**src/rtl/hazard_ctrl.sv**
```systemverilog
// D-stage hazard unit: tracks in-flight destinations in E/M/W, decides stalls, picks
// forwarding sources for D and E operands, and blocks HI/LO users while mult/div runs.
module hazard_ctrl #(
    parameter int MULT_CYCLES = 5,
    parameter int DIV_CYCLES  = 10,
    parameter int CNT_W       = 4
) (
    input  logic       clk,
    input  logic       reset,
    input  logic [4:0] d_rs,
    input  logic [4:0] d_rt,
    input  logic [1:0] d_tuse_rs,
    input  logic [1:0] d_tuse_rt,
    input  logic [4:0] d_a3,
    input  logic [1:0] d_tnew,
    input  logic       d_md_start,
    input  logic       d_md_div,
    input  logic       d_hilo_use,
    output logic       stall,
    output logic [1:0] fwd_d_rs,
    output logic [1:0] fwd_d_rt,
    output logic [1:0] fwd_e_rs,
    output logic [1:0] fwd_e_rt,
    output logic       md_busy
);

    localparam logic [CNT_W-1:0] MULT_LEN = CNT_W'(MULT_CYCLES);
    localparam logic [CNT_W-1:0] DIV_LEN  = CNT_W'(DIV_CYCLES);
    localparam logic [CNT_W-1:0] CNT_ONE  = CNT_W'(1);
    localparam logic [1:0]       TUSE_NONE = 2'd3;

    logic [4:0]       e_a3;
    logic [1:0]       e_tnew;
    logic [4:0]       e_rs;
    logic [4:0]       e_rt;
    logic [4:0]       m_a3;
    logic [1:0]       m_tnew;
    logic [4:0]       w_a3;
    logic [CNT_W-1:0] md_cnt;

    logic             stall_rs;
    logic             stall_rt;
    logic             md_load;

    // Nearest matching stage decides both the stall and the D-stage source, even when
    // that stage is not ready yet: an older copy of the register would be stale.
    function automatic logic [2:0] resolve_d(input logic [4:0] r, input logic [1:0] u);
        logic       hit_e;
        logic       hit_m;
        logic       hit_w;
        logic       stl;
        logic [1:0] sel;
        hit_e = (r != 5'd0) && (e_a3 == r);
        hit_m = (r != 5'd0) && (m_a3 == r);
        hit_w = (r != 5'd0) && (w_a3 == r);
        stl   = 1'b0;
        sel   = 2'd0;
        if (u != TUSE_NONE) begin
            if (hit_e) begin
                stl = (u < e_tnew);
                sel = (e_tnew == 2'd0) ? 2'd1 : 2'd0;
            end else if (hit_m) begin
                stl = (u < m_tnew);
                sel = (m_tnew == 2'd0) ? 2'd2 : 2'd0;
            end else if (hit_w) begin
                sel = 2'd3;
            end
        end
        return {stl, sel};
    endfunction

    function automatic logic [1:0] resolve_e(input logic [4:0] r);
        logic [1:0] sel;
        sel = 2'd0;
        if ((r != 5'd0) && (m_a3 == r)) begin
            sel = (m_tnew == 2'd0) ? 2'd2 : 2'd0;
        end else if ((r != 5'd0) && (w_a3 == r)) begin
            sel = 2'd3;
        end
        return sel;
    endfunction

    always_comb begin
        {stall_rs, fwd_d_rs} = resolve_d(d_rs, d_tuse_rs);
        {stall_rt, fwd_d_rt} = resolve_d(d_rt, d_tuse_rt);
        fwd_e_rs = resolve_e(e_rs);
        fwd_e_rt = resolve_e(e_rt);
        md_busy  = (md_cnt != '0);
        stall    = stall_rs | stall_rt | (d_hilo_use & md_busy);
        md_load  = d_md_start & ~stall;
    end

    // M and W keep draining during a stall; only E takes a bubble.
    always_ff @(posedge clk or posedge reset) begin
        if (reset) begin
            e_a3   <= 5'd0;
            e_tnew <= 2'd0;
            e_rs   <= 5'd0;
            e_rt   <= 5'd0;
            m_a3   <= 5'd0;
            m_tnew <= 2'd0;
            w_a3   <= 5'd0;
            md_cnt <= '0;
        end else begin
            if (stall) begin
                e_a3   <= 5'd0;
                e_tnew <= 2'd0;
                e_rs   <= 5'd0;
                e_rt   <= 5'd0;
            end else begin
                e_a3   <= d_a3;
                e_tnew <= d_tnew;
                e_rs   <= d_rs;
                e_rt   <= d_rt;
            end
            m_a3   <= e_a3;
            m_tnew <= (e_tnew == 2'd0) ? 2'd0 : e_tnew - 2'd1;
            w_a3   <= m_a3;
            if (md_load) begin
                md_cnt <= d_md_div ? DIV_LEN : MULT_LEN;
            end else if (md_busy) begin
                md_cnt <= md_cnt - CNT_ONE;
            end
        end
    end

endmodule
```
**config.mk**
```make
export PLATFORM = ihp-sg13g2
export DESIGN_NAME = hazard_ctrl
export DESIGN_NICKNAME = d
export VERILOG_FILES = /design/src/rtl/hazard_ctrl.sv
export SDC_FILE = /design/constraint.sdc
export NUM_CORES = 1
export LEC_CHECK = 0
export BUFFER_PORTS_ARGS = -buffer_cell sg13g2_buf_2
export CAP_MARGIN = 10
export CORE_UTILIZATION = 25
export DETAILED_ROUTE_END_ITERATION = 7
export PLACE_DENSITY_LB_ADDON = 0.2
export SYNTH_ARGS = -nofsm -noshare
export SYNTH_HDL_FRONTEND = slang
export SYNTH_SLANG_ARGS = --single-unit
```
**constraint.sdc**
```tcl
create_clock -name clk -period 2.05 [get_ports clk]
set_input_delay 0.1025 -clock clk [delete_from_list [all_inputs] [get_ports clk]]
set_output_delay 0.1025 -clock clk [all_outputs]
set_load 0.03 [all_outputs]
```
After elaboration in Yosys (flattened, before gate mapping)
Cells that the tools add are included.
{"block": "classes", "add_sub_neg": 2, "n_lt_le_gt_ge": 4, "n_eq_ne": 12, "n_mux": 28, "n_bitwise": 5, "reduce_logical": 18}
{"operator": "$eq 5x5->1", "n": 10}
{"operator": "$mux 2", "n": 15}
{"operator": "$reduce_bool 5->1", "n": 4}
{"operator": "$mux 5", "n": 3}
{"operator": "$mux 4", "n": 3}
{"operator": "$logic_and 1x1->1", "n": 10}
{"operator": "$lt 2x2->1", "n": 4}
{"operator": "$mux 1", "n": 7}
{"operator": "$logic_not 2->1", "n": 2}
{"operator": "$ne 2x2->1 const B", "n": 2}
{"operator": "$reduce_bool 4->1", "n": 1}
{"operator": "$sub 4x1->4 const B", "n": 1}
{"operator": "$and 1x1->1", "n": 2}
{"operator": "$or 1x1->1", "n": 2}
{"operator": "$reduce_bool 2->1", "n": 1}
{"operator": "$sub 2x1->2 const B", "n": 1}
{"operator": "$not 1->1", "n": 1}
{"block": "totals", "regBits": 33, "inputBits": 26, "word_cells": 77}

Logic depth before layout (Yosys ltp)
Gate-level depths: netlist of run 1.
{"block": "depth", "word_depth": 10, "depth_mapped": 8}

Least setup slack after synthesis of run 1
OpenSTA, ideal clock, no wires.
{"block": "synth_timing", "path_type": "flip-flop to output port", "from": "reg e_rt[1]", "to": "out fwd_e_rt[1]", "arrival_time_ps": 1276, "t_required_ps": 1947, "setup_slack_ps": 671, "path_stages_with_launch": 7, "path_cell_list": "dfrbpq_1 > nor4_1 > nand2b_1 > nand3_1 > nor4_1 > nor4_1 > a21o_1"}
{"block": "synth_between", "elab_chain_cells": 4, "elab_cells_between_ends": 7, "cone_classes": "eq/ne (2); mux (2); reduce/logical (3)"}
{"element": "from (decl)", "line": "35", "text": "logic [4:0] e_rt;"}
{"element": "from (signal assigned)", "line": "114", "text": "e_rt <= d_rt;"}
{"element": "$eq 5x5->1 or $reduce_bool 5->1 (tied branches)", "line": "77, 75"}
{"element": "$logic_and 1x1->1", "line": "77", "text": "end else if ((r != 5'd0) && (w_a3 == r)) begin"}
{"element": "$mux 2", "line": "77"}
{"element": "$mux 2 (*)", "line": "75", "text": "if ((r != 5'd0) && (m_a3 == r)) begin"}
{"element": "to (decl)", "line": "23", "text": "output logic [1:0] fwd_e_rt,"}
Mark *: on every way between the ends. The rest lies on a longest branch, timed or not.

Worst setup path after layout of run 1
{"block": "layout_timing", "from": "reg m_a3[0]", "to": "out stall"}
{"block": "layout_between", "elab_chain_cells": 7, "elab_cells_between_ends": 12, "cone_classes": "eq/ne (2); mux (6); bitwise (2); reduce/logical (2)"}
{"element": "from (decl)", "line": "36", "text": "logic [4:0] m_a3;"}
{"element": "from (signal assigned)", "line": "100", "text": "m_a3 <= 5'd0;"}
{"element": "from (signal assigned)", "line": "116", "text": "m_a3 <= e_a3;"}
{"element": "$eq 5x5->1", "line": "54", "text": "hit_m = (r != 5'd0) && (m_a3 == r);"}
{"element": "$logic_and 1x1->1", "line": "54"}
{"element": "$mux 1", "line": "62", "text": "end else if (hit_m) begin"}
{"element": "$mux 1", "line": "59", "text": "if (hit_e) begin"}
{"element": "$mux 1", "line": "58", "text": "if (u != TUSE_NONE) begin"}
{"element": "$or 1x1->1 (*) (2 in series)", "line": "89", "text": "stall = stall_rs | stall_rt | (d_hilo_use & md_busy);"}
{"element": "to (decl)", "line": "19", "text": "output logic stall,"}
Marked as above.

==> out/results.ini, run 1 <==
[global_route]
grt_pass1_vias=1648
grt_util_metal3=0.06809
grt_pass1_wl_um=11590
antenna_found_initial=0
grt_usage=0.04513
grt.busiest_layer=Metal2
metal2_usage=0.1185
grt-ovfl-total=0
metal4_usage=0
grt_start_max_net_pins=9

[sta]
hold_violations=0
finalCriticalPeriod_ns=1.759
setup_violations=0
tns_ns=0
fmax_mhz=568.5
finClkSkew_ns=0.004118
report.final.slew_viol_count=0
slew_headroom=0.8632
period_share=0.8580
worstMarginPinSlew_ns=0.3431
rsz0062_at_grt=false
drv_fanout=0

[synthesis]
netlist-cell-type-count=25
synthMuxAreaShare=0.03163
yosysSeqAreaShare=0.4697
synth_warnings=1
synth-compound-area-share=0.04109
yosys.area_share.simple=0.2230
syn_nets=219
synth_area_per_cell_um2=17.83
yosys.area_share.xor_xnor=0.2151
synth_comb_area_leader=simple AND/OR/NAND/NOR gates
netlist_area_um2=3442
ys.flop_type=dfrbpq_1
ys_ff_latch=33
syn_inst=193

[hold_path]
worstHoldEndpoint=e_a3[1]$_DFF_PP0_
hp-class=in -> reg
hold_depth=2
hp-start=d_a3[1]

[critical_path]
cp-end-kind=output port
r2r_start=e_a3[2]$_DFF_PP0_
critPathKind=reg -> out
critical_path_required_ns=1.95
arrival_ns=1.66
worstSetupStartpointType=flop
r2r-end=e_a3[0]$_DFF_PP0_
ff2ff_path_depth=7
crit_fanout=8
rrSetupSlack_ns=0.55

[clock_network]
ctsHoldBuffers=0
clock_sinks=33
post_cts_resized=0
cts_buffers=9
clock_path_buffers=2
clk_pin_slew_ns=0.04
cts_setup_buffers=0
cts_max_level=3
clock-root-buffer=buf_4
cts_tree=built
clock_latency_ns=0.23

[floorplan]
initial_core_util=0.2602
rows=30
dieArea_um2=23210
die_y_um=152.3
taps=0
core-area_um2=13230
chipWidth_um=152.3
pin_count=36

[finish]
mostFrequentLayoutCells=buf_2 (35), dfrbpq_1 (33), xor2_1 (27)
multiInputGateArea_um2=1758
drive_gt1_frac=0.1935
ff_latch_area_um2=1617
fin_nets=269
area_delta_synth_final_pct=14.87
layout_commonest_cell=buf_2
antenna_cells=0
nFillCells=893

[placed_design]
dp_hpwl_um=5489
numPortBuffers=35
gp_congestion=0.4926

[power_and_ir_drop]
leakage_nw=594.6
irDropWorstVdd_mv=3.073
p_total_mw=1.915
power_density_nw_per_um2=484.5

[route]
drc=0
avgRoutedWirePerCell_um=28.71
vias_per_cell=5.935
wirelength_um=7119
first_iter_violations=77
first_pass_iters=4
num_vias=1472
ant_nets=0

[outcome]
status=completed

[run]
drv_cap=0

## stage by stage
| stage | setup WS, ns | hold slack [ns] | instance area, um2 | utilization | instances |
|---|---|---|---|---|---|
| 6_report | 0.2910 | 0.02177 | 3954 | 0.2989 | 248 |
| 2_1_floorplan | 0.6713 | 0.1890 | 3442 | - | 193 |
| 3_5_place_dp | 0.4722 | 0.2240 | 3785 | 0.2861 | 232 |
| 5_1_grt | 0.04695 | 0.003067 | 3954 | 0.2989 | 248 |
| 3_3_place_gp | 0.5003 | 0.2249 | 3785 | 0.2861 | 232 |
| 4_1_cts | 0.2631 | 0.01002 | 3954 | 0.2989 | 248 |
## power breakdown
group          internal [mW]  switching [mW]  total [mW]
clock network          0.171           0.162       0.333
registers               1.04          0.0996        1.14
logic                  0.230           0.211       0.442
total                   1.44           0.473        1.92
## flip-flops by register name (all words and copies together) (netlist names)
signal / cells
m_tnew: 2
e_tnew: 2
m_a3: 5
md_cnt: 4
w_a3: 5
e_rt: 5
e_rs: 5
e_a3: 5
## cell type report
type,instances,share of cell area
clock inverters,7,0.009637
clock buffers,9,0.03304
flip-flops and latches,33,0.4089
multi-input cells,149,0.4447
inverters,9,0.01239
repair buffers,41,0.09133
## cell families (layout without fill, tap and decap cells)
| group | count (synthesis) | in the layout |
|---|---|---|
| simple gates | 79 | 79 |
| compound gates | 13 | 13 |
| mux | 6 | 6 |
| flops | 33 | 33 |
| buf+inv | 11 | 66 |
| xor+xnor | 51 | 51 |
## Yosys cell counts (3+ instances only)
master    number  area, um2
and2_1        19      172.4
nand2b_1       5      45.36
nor2_1         6      43.55
xor2_1        27      391.9
nand3_1        6      54.43
xnor2_1       24      348.4
nor2b_1        7      63.50
inv_1          9      48.99
dfrbpq_1      33       1617
nand4_1        3      32.66
a21oi_1        4      36.29
nor4_1         9      97.98
nor4_2         3      65.32
nand2_1        9      65.32
mux2_1         6      108.9
a22oi_1        3      32.55
nor3_1         6      54.43
## critical path, cell delays in order (launching register included)
cell	delay, ns
dfrbpq_1	0.28
xnor2_1	0.13
nand3_1	0.13
nor4_2	0.19
a221oi_1	0.18
and3_1	0.20
buf_1	0.17
inv_1	0.05
buf_2	0.11
## metal layers
metal   share of wire  vias up  routed length [um]
Metal1              -      781                   -
Metal4          0.014        0                  97
Metal2           0.55      676                3938
Metal3           0.43       15                3083
Metal5              0        -                   0
## how the worst max path moves through the flow
stage,from,end,slack [ns],depth (start not counted)
global placement,d_rs[2],md_cnt[0]$_DFFE_PP0P_,0.50,7
global route,m_a3[3]$_DFF_PP0_,stall,0.05,8
floorplan,e_rt[1]$_DFF_PP0_,fwd_e_rt[1],0.67,6
CTS,m_a3[2]$_DFF_PP0_,stall,0.26,8
finish,m_a3[0]$_DFF_PP0_,stall,0.29,8
detailed placement,d_rs[4],stall,0.47,9
Note: power is estimated with default switching activity, not from simulation.
==> run 2, diff against run 1 <==
--- a/config.mk
+++ b/config.mk
@@ -6,10 +6,10 @@
 export NUM_CORES = 1
 export LEC_CHECK = 0
 export BUFFER_PORTS_ARGS = -buffer_cell sg13g2_buf_2
-export CAP_MARGIN = 10
 export CORE_UTILIZATION = 25
 export DETAILED_ROUTE_END_ITERATION = 7
 export PLACE_DENSITY_LB_ADDON = 0.2
+export REMOVE_ABC_BUFFERS = 1
 export SYNTH_ARGS = -nofsm -noshare
 export SYNTH_HDL_FRONTEND = slang
 export SYNTH_SLANG_ARGS = --single-unit
==> out/results.ini, run 2 (synthesis results as in run 1) <==
[sta]
drv_fanout=0
finClkSkew_ns=0.002966
period_share=0.8666
hold_violations=0
tns_ns=0
worstMarginPinSlew_ns=0.3429
fmax_mhz=562.9
slew_headroom=0.8632
whs_ns=0.02293
finalCriticalPeriod_ns=1.777
report.final.slew_viol_count=0
rsz0062_at_grt=false
setup_violations=0

[clock_network]
cts_max_level=3
clock-root-buffer=buf_4
clock_sinks=33
clk_pin_slew_ns=0.04
cts_tree=built
clock_path_buffers=2
ctsHoldBuffers=0
cts_setup_buffers=0
cts_buffers=9
post_cts_resized=0
clock_latency_ns=0.23

[global_route]
grt-ovfl-total=0
grt_pass1_vias=1662
antenna_found_initial=0
grt_usage=0.04576
grt_start_max_net_pins=9
grt_pass1_wl_um=11530

[power_and_ir_drop]
swShare=0.2494
leakage_nw=588.4
power.share.combinational=0.231
irDropWorstVdd_mv=4.012
p_int_mw=1.445
p_clk_frac=0.174
netSwitchingPower_mw=0.4806
seq_power_share=0.595
p_total_mw=1.926
power_density_nw_per_um2=480.4

[hold_path]
hp-start=d_a3[4]
worstHoldEndpoint=e_a3[4]$_DFF_PP0_
hp-class=in -> reg
hold_depth=2

[critical_path]
r2r_start=e_a3[3]$_DFF_PP0_
cp_cell_sequence=xor2_1 -> nor3_1 -> a22oi_1 -> a221oi_1 -> and3_1 -> buf_1 -> inv_1 -> buf_2
cp-end-kind=output port
critPathKind=reg -> out
ff2ff_path_depth=6
critical_path_required_ns=1.95
rrSetupSlack_ns=0.51
cpPeakStageDelay_ns=0.25
worstSetupStartpointType=flop
r2r-end=md_cnt[1]$_DFFE_PP0P_
crit_fanout=8
arrival_ns=1.67
slowest_stage=and3_1

[placed_design]
gp_congestion=0.5116
numPortBuffers=35
dp_hpwl_um=5581
dpl.cell_count=233

[route]
wl_metal2_um=4017
first_iter_violations=81
wirelength_um=7275
avgRoutedWirePerCell_um=28.87
drc=0
wl_metal4_um=83
ant_nets=0
wl_metal3_um=3174
first_pass_iters=3
vias_per_cell=5.925
num_vias=1493

[finish]
mostFrequentLayoutCells=buf_2 (35), dfrbpq_1 (33), xor2_1 (27)
drive_gt1_frac=0.1905
fin_nets=273
layout_commonest_cell=buf_2
stdcell_count=252
area_delta_synth_final_pct=16.50
antenna_cells=0
fin_util=0.3032

[floorplan]
chipWidth_um=152.3
dieArea_um2=23210
core-area_um2=13230
pin_count=36
rows=30
initial_core_util=0.2602
die_y_um=152.3
taps=0

[outcome]
status=completed

[run]
drv_cap=0

run 2: cell count changes in the layout (fill, tap and decap cells not counted), sizes merged:
| cell | change |
|---|---|
| buf | +1 |
| dlygate4sd3 | +3 |
run 2: worst max-delay path, delay by kind of cell (launching register included):
family,cells,cell delay [ns]
buf+inv,3,0.35
compound gates,2,0.33
flops,1,0.21
simple gates,2,0.43
xor+xnor,1,0.12
run 2: layer usage:
layer	up-vias	part of all wire	GRT usage
Metal5	-	0	0
Metal3	13	0.44	0.06809
Metal2	685	0.55	0.1215
Metal1	795	-	-
Metal4	0	0.011	0
run 2: through the flow:
step	worst slack, ns	area [um2]
after floorplan	0.6713	3424
after global placement	0.4938	3792
after detailed placement	0.4582	3792
after CTS	0.2124	3961
after global routing	0.05538	4010
final	0.2734	4010
run 2: worst max-delay path by stage:
| stage | start | depth (start not counted) | slack (ns) | endpoint |
|---|---|---|---|---|
| CTS | e_a3[3]$_DFF_PP0_ | 8 | 0.21 | stall |
| finish | e_a3[3]$_DFF_PP0_ | 8 | 0.27 | stall |
| global route | e_a3[3]$_DFF_PP0_ | 8 | 0.06 | stall |
| detailed placement | d_rs[2] | 9 | 0.46 | stall |
| global placement | d_rs[2] | 7 | 0.49 | md_cnt[1]$_DFFE_PP0P_ |
| floorplan | e_rt[1]$_DFF_PP0_ | 6 | 0.67 | fwd_e_rt[1] |
run 2: power groups by stage:
stage	Clock (mW)	Sequential (mW)	Combinational, mW
CTS	0.345	1.15	0.445
floorplan	0	1.12	0.331
detailed placement	0	1.16	0.442
global route	0.380	1.16	0.498
finish	0.335	1.15	0.445
global placement	0	1.16	0.445
run 2: area by class of cell:
| cell class | count | area (um2) |
|---|---|---|
| multi-input combinational | 149 | 1758 |
| timing repair buffer | 45 | 417.3 |
| clock inverter | 7 | 38.10 |
| sequential | 33 | 1617 |
| clock buffer | 9 | 130.6 |
| inverter | 9 | 48.99 |
| fill | 909 | 9217 |
==> run 3, diff against run 2 <==
--- a/config.mk
+++ b/config.mk
@@ -8,6 +8,7 @@
 export BUFFER_PORTS_ARGS = -buffer_cell sg13g2_buf_2
 export CORE_UTILIZATION = 25
 export DETAILED_ROUTE_END_ITERATION = 7
+export HOLD_SLACK_MARGIN = 0.15
 export PLACE_DENSITY_LB_ADDON = 0.2
 export REMOVE_ABC_BUFFERS = 1
 export SYNTH_ARGS = -nofsm -noshare
==> out/results.ini, run 3 (synthesis results as in run 1) <==
[outcome]
status=completed

[sta]
finalCriticalPeriod_ns=1.848
drv_fanout=0
rsz0062_at_grt=false
report.final.slew_viol_count=0
slew_headroom=0.8674
tns_ns=0
period_share=0.9015
setup_violations=0
finClkSkew_ns=0.003357
worstMarginPinSlew_ns=0.3324
fmax_mhz=541.1
hold_violations=0

[critical_path]
crit_fanout=8
arrival_ns=1.75
critPathKind=in -> out
cp-end-kind=output port
crit_buf_inv=5
slowest_stage=dlygate4sd3_1
worstSetupStartpointType=input port
rrSetupSlack_ns=0.49
cpPeakStageDelay_ns=0.36
critPathTopFamily=buffers and inverters
r2r-end=md_cnt[1]$_DFFE_PP0P_
cp_cell_sequence=dlygate4sd3_1 -> buf_2 -> nor4_2 -> nor2b_2 -> nor4_2 -> a221oi_1 -> and3_2 -> buf_2 -> inv_1 -> buf_2
ff2ff_path_depth=7
r2r_start=e_a3[3]$_DFF_PP0_
critical_path_required_ns=1.95
path_common_cell=buf_2

[floorplan]
dieArea_um2=23210
initial_core_util=0.2602
rows=30
pin_count=36
taps=0
die_y_um=152.3
core-area_um2=13230
chipWidth_um=152.3

[route]
ant_nets=0
wl_metal2_um=4034
wl_metal3_um=3183
avgRoutedWirePerCell_um=27.13
wirelength_um=7270
wl_metal4_um=53
vias_per_cell=5.787
num_vias=1551
drc=0
first_iter_violations=74
first_pass_iters=4

[clock_network]
clock_path_buffers=2
clock-root-buffer=buf_4
clock_sinks=33
cts_tree=built
cts_max_level=3
clk_pin_slew_ns=0.04
clock_latency_ns=0.23
cts_buffers=9

[global_route]
grt_pass1_wl_um=11720
grt_usage=0.04602
grt_util_metal3=0.06899
grt-ovfl-total=0
antenna_found_initial=0
grt_pass1_vias=1742
grt_start_max_net_pins=9
metal2_usage=0.1215
metal4_usage=0
grt.busiest_layer=Metal2

[power_and_ir_drop]
irDropWorstVdd_mv=3.997
swShare=0.2473
netSwitchingPower_mw=0.4808
p_int_mw=1.463
p_total_mw=1.944
p_clk_frac=0.172
power_density_nw_per_um2=456.0
power.share.combinational=0.239
leakage_nw=577.6
seq_power_share=0.590

[placed_design]
place_area_um2=3792
dp_hpwl_um=5581
gp_congestion=0.5116
numPortBuffers=35
dpl.cell_count=233

[finish]
area_delta_synth_final_pct=23.88
layout_commonest_cell=buf_2
drive_gt1_frac=0.1866
stdcell_count=268
fin_nets=289
final_cell_area_um2=4264
antenna_cells=0
mostFrequentLayoutCells=buf_2 (36), dfrbpq_1 (33), xor2_1 (27)

[hold_path]
hp-class=in -> async

[run]
drv_cap=0

[run 3: cell count changes in the layout (fill, tap and decap cells not counted)]
cell and change:
buf_2 +1, dlygate4sd3_1 +15, and3_2 +1, and3_1 -1
[run 3: per-layer routing]
layer   vias to the layer above  share of wire
Metal5                        -              0
Metal4                        0         0.0073
Metal3                        9           0.44
Metal2                      714           0.55
Metal1                      828              -
[run 3: power groups by stage]
stage	Sequential [mW]	Combinational, mW	Clock [mW]
after floorplan	1.12	0.331	0
after global placement	1.16	0.445	0
after detailed placement	1.16	0.442	0
after CTS	1.15	0.466	0.345
after global routing	1.16	0.518	0.380
final	1.15	0.464	0.334
[run 3: per-stage QoR]
| step | hold slack [ns] | worst slack (ns) | util |
|---|---|---|---|
| 6_report | 0.2011 | 0.2018 | 0.3224 |
| 2_1_floorplan | 0.1890 | 0.6713 | - |
| 5_1_grt | 0.1931 | 0.04809 | 0.3224 |
| 4_1_cts | 0.1981 | 0.08071 | 0.3217 |
| 3_5_place_dp | 0.2472 | 0.4582 | 0.2867 |
| 3_3_place_gp | 0.2487 | 0.4938 | 0.2867 |
[run 3: how the worst max path moves through the flow]
stage	from	endpoint	slack, ns	cells after the start
6_report	d_rs[4]	stall	0.20	10
3_3_place_gp	d_rs[2]	md_cnt[1]$_DFFE_PP0P_	0.49	7
3_5_place_dp	d_rs[2]	stall	0.46	9
2_1_floorplan	e_rt[1]$_DFF_PP0_	fwd_e_rt[1]	0.67	6
5_1_grt	d_rs[2]	stall	0.05	10
4_1_cts	d_rs[2]	stall	0.08	10
[run 3: layout make-up]
class                      count  area (um2)
clock inverter                 7       38.10
multi-input combinational    149        1758
clock buffer                   9       130.6
fill                         894        8963
inverter                       9       48.99
sequential                    33        1617
timing repair buffer          61       671.3
[run 3: worst register-to-register path, stage by stage (launching register included)]
cell      delay, ns
dfrbpq_1       0.21
xor2_1         0.12
nor3_1         0.18
a22oi_1        0.09
a221oi_1       0.22
buf_1          0.12
nand4_1        0.30
mux2_1         0.20
[run 3: repair_timing]
action / in CTS / in global routing
setup endpoints to repair: 0 / 1
hold endpoints to repair: 21 / 0
resized for setup: 0 / 2
setup buffers: 0 / 1
hold buffers: 18 / 0
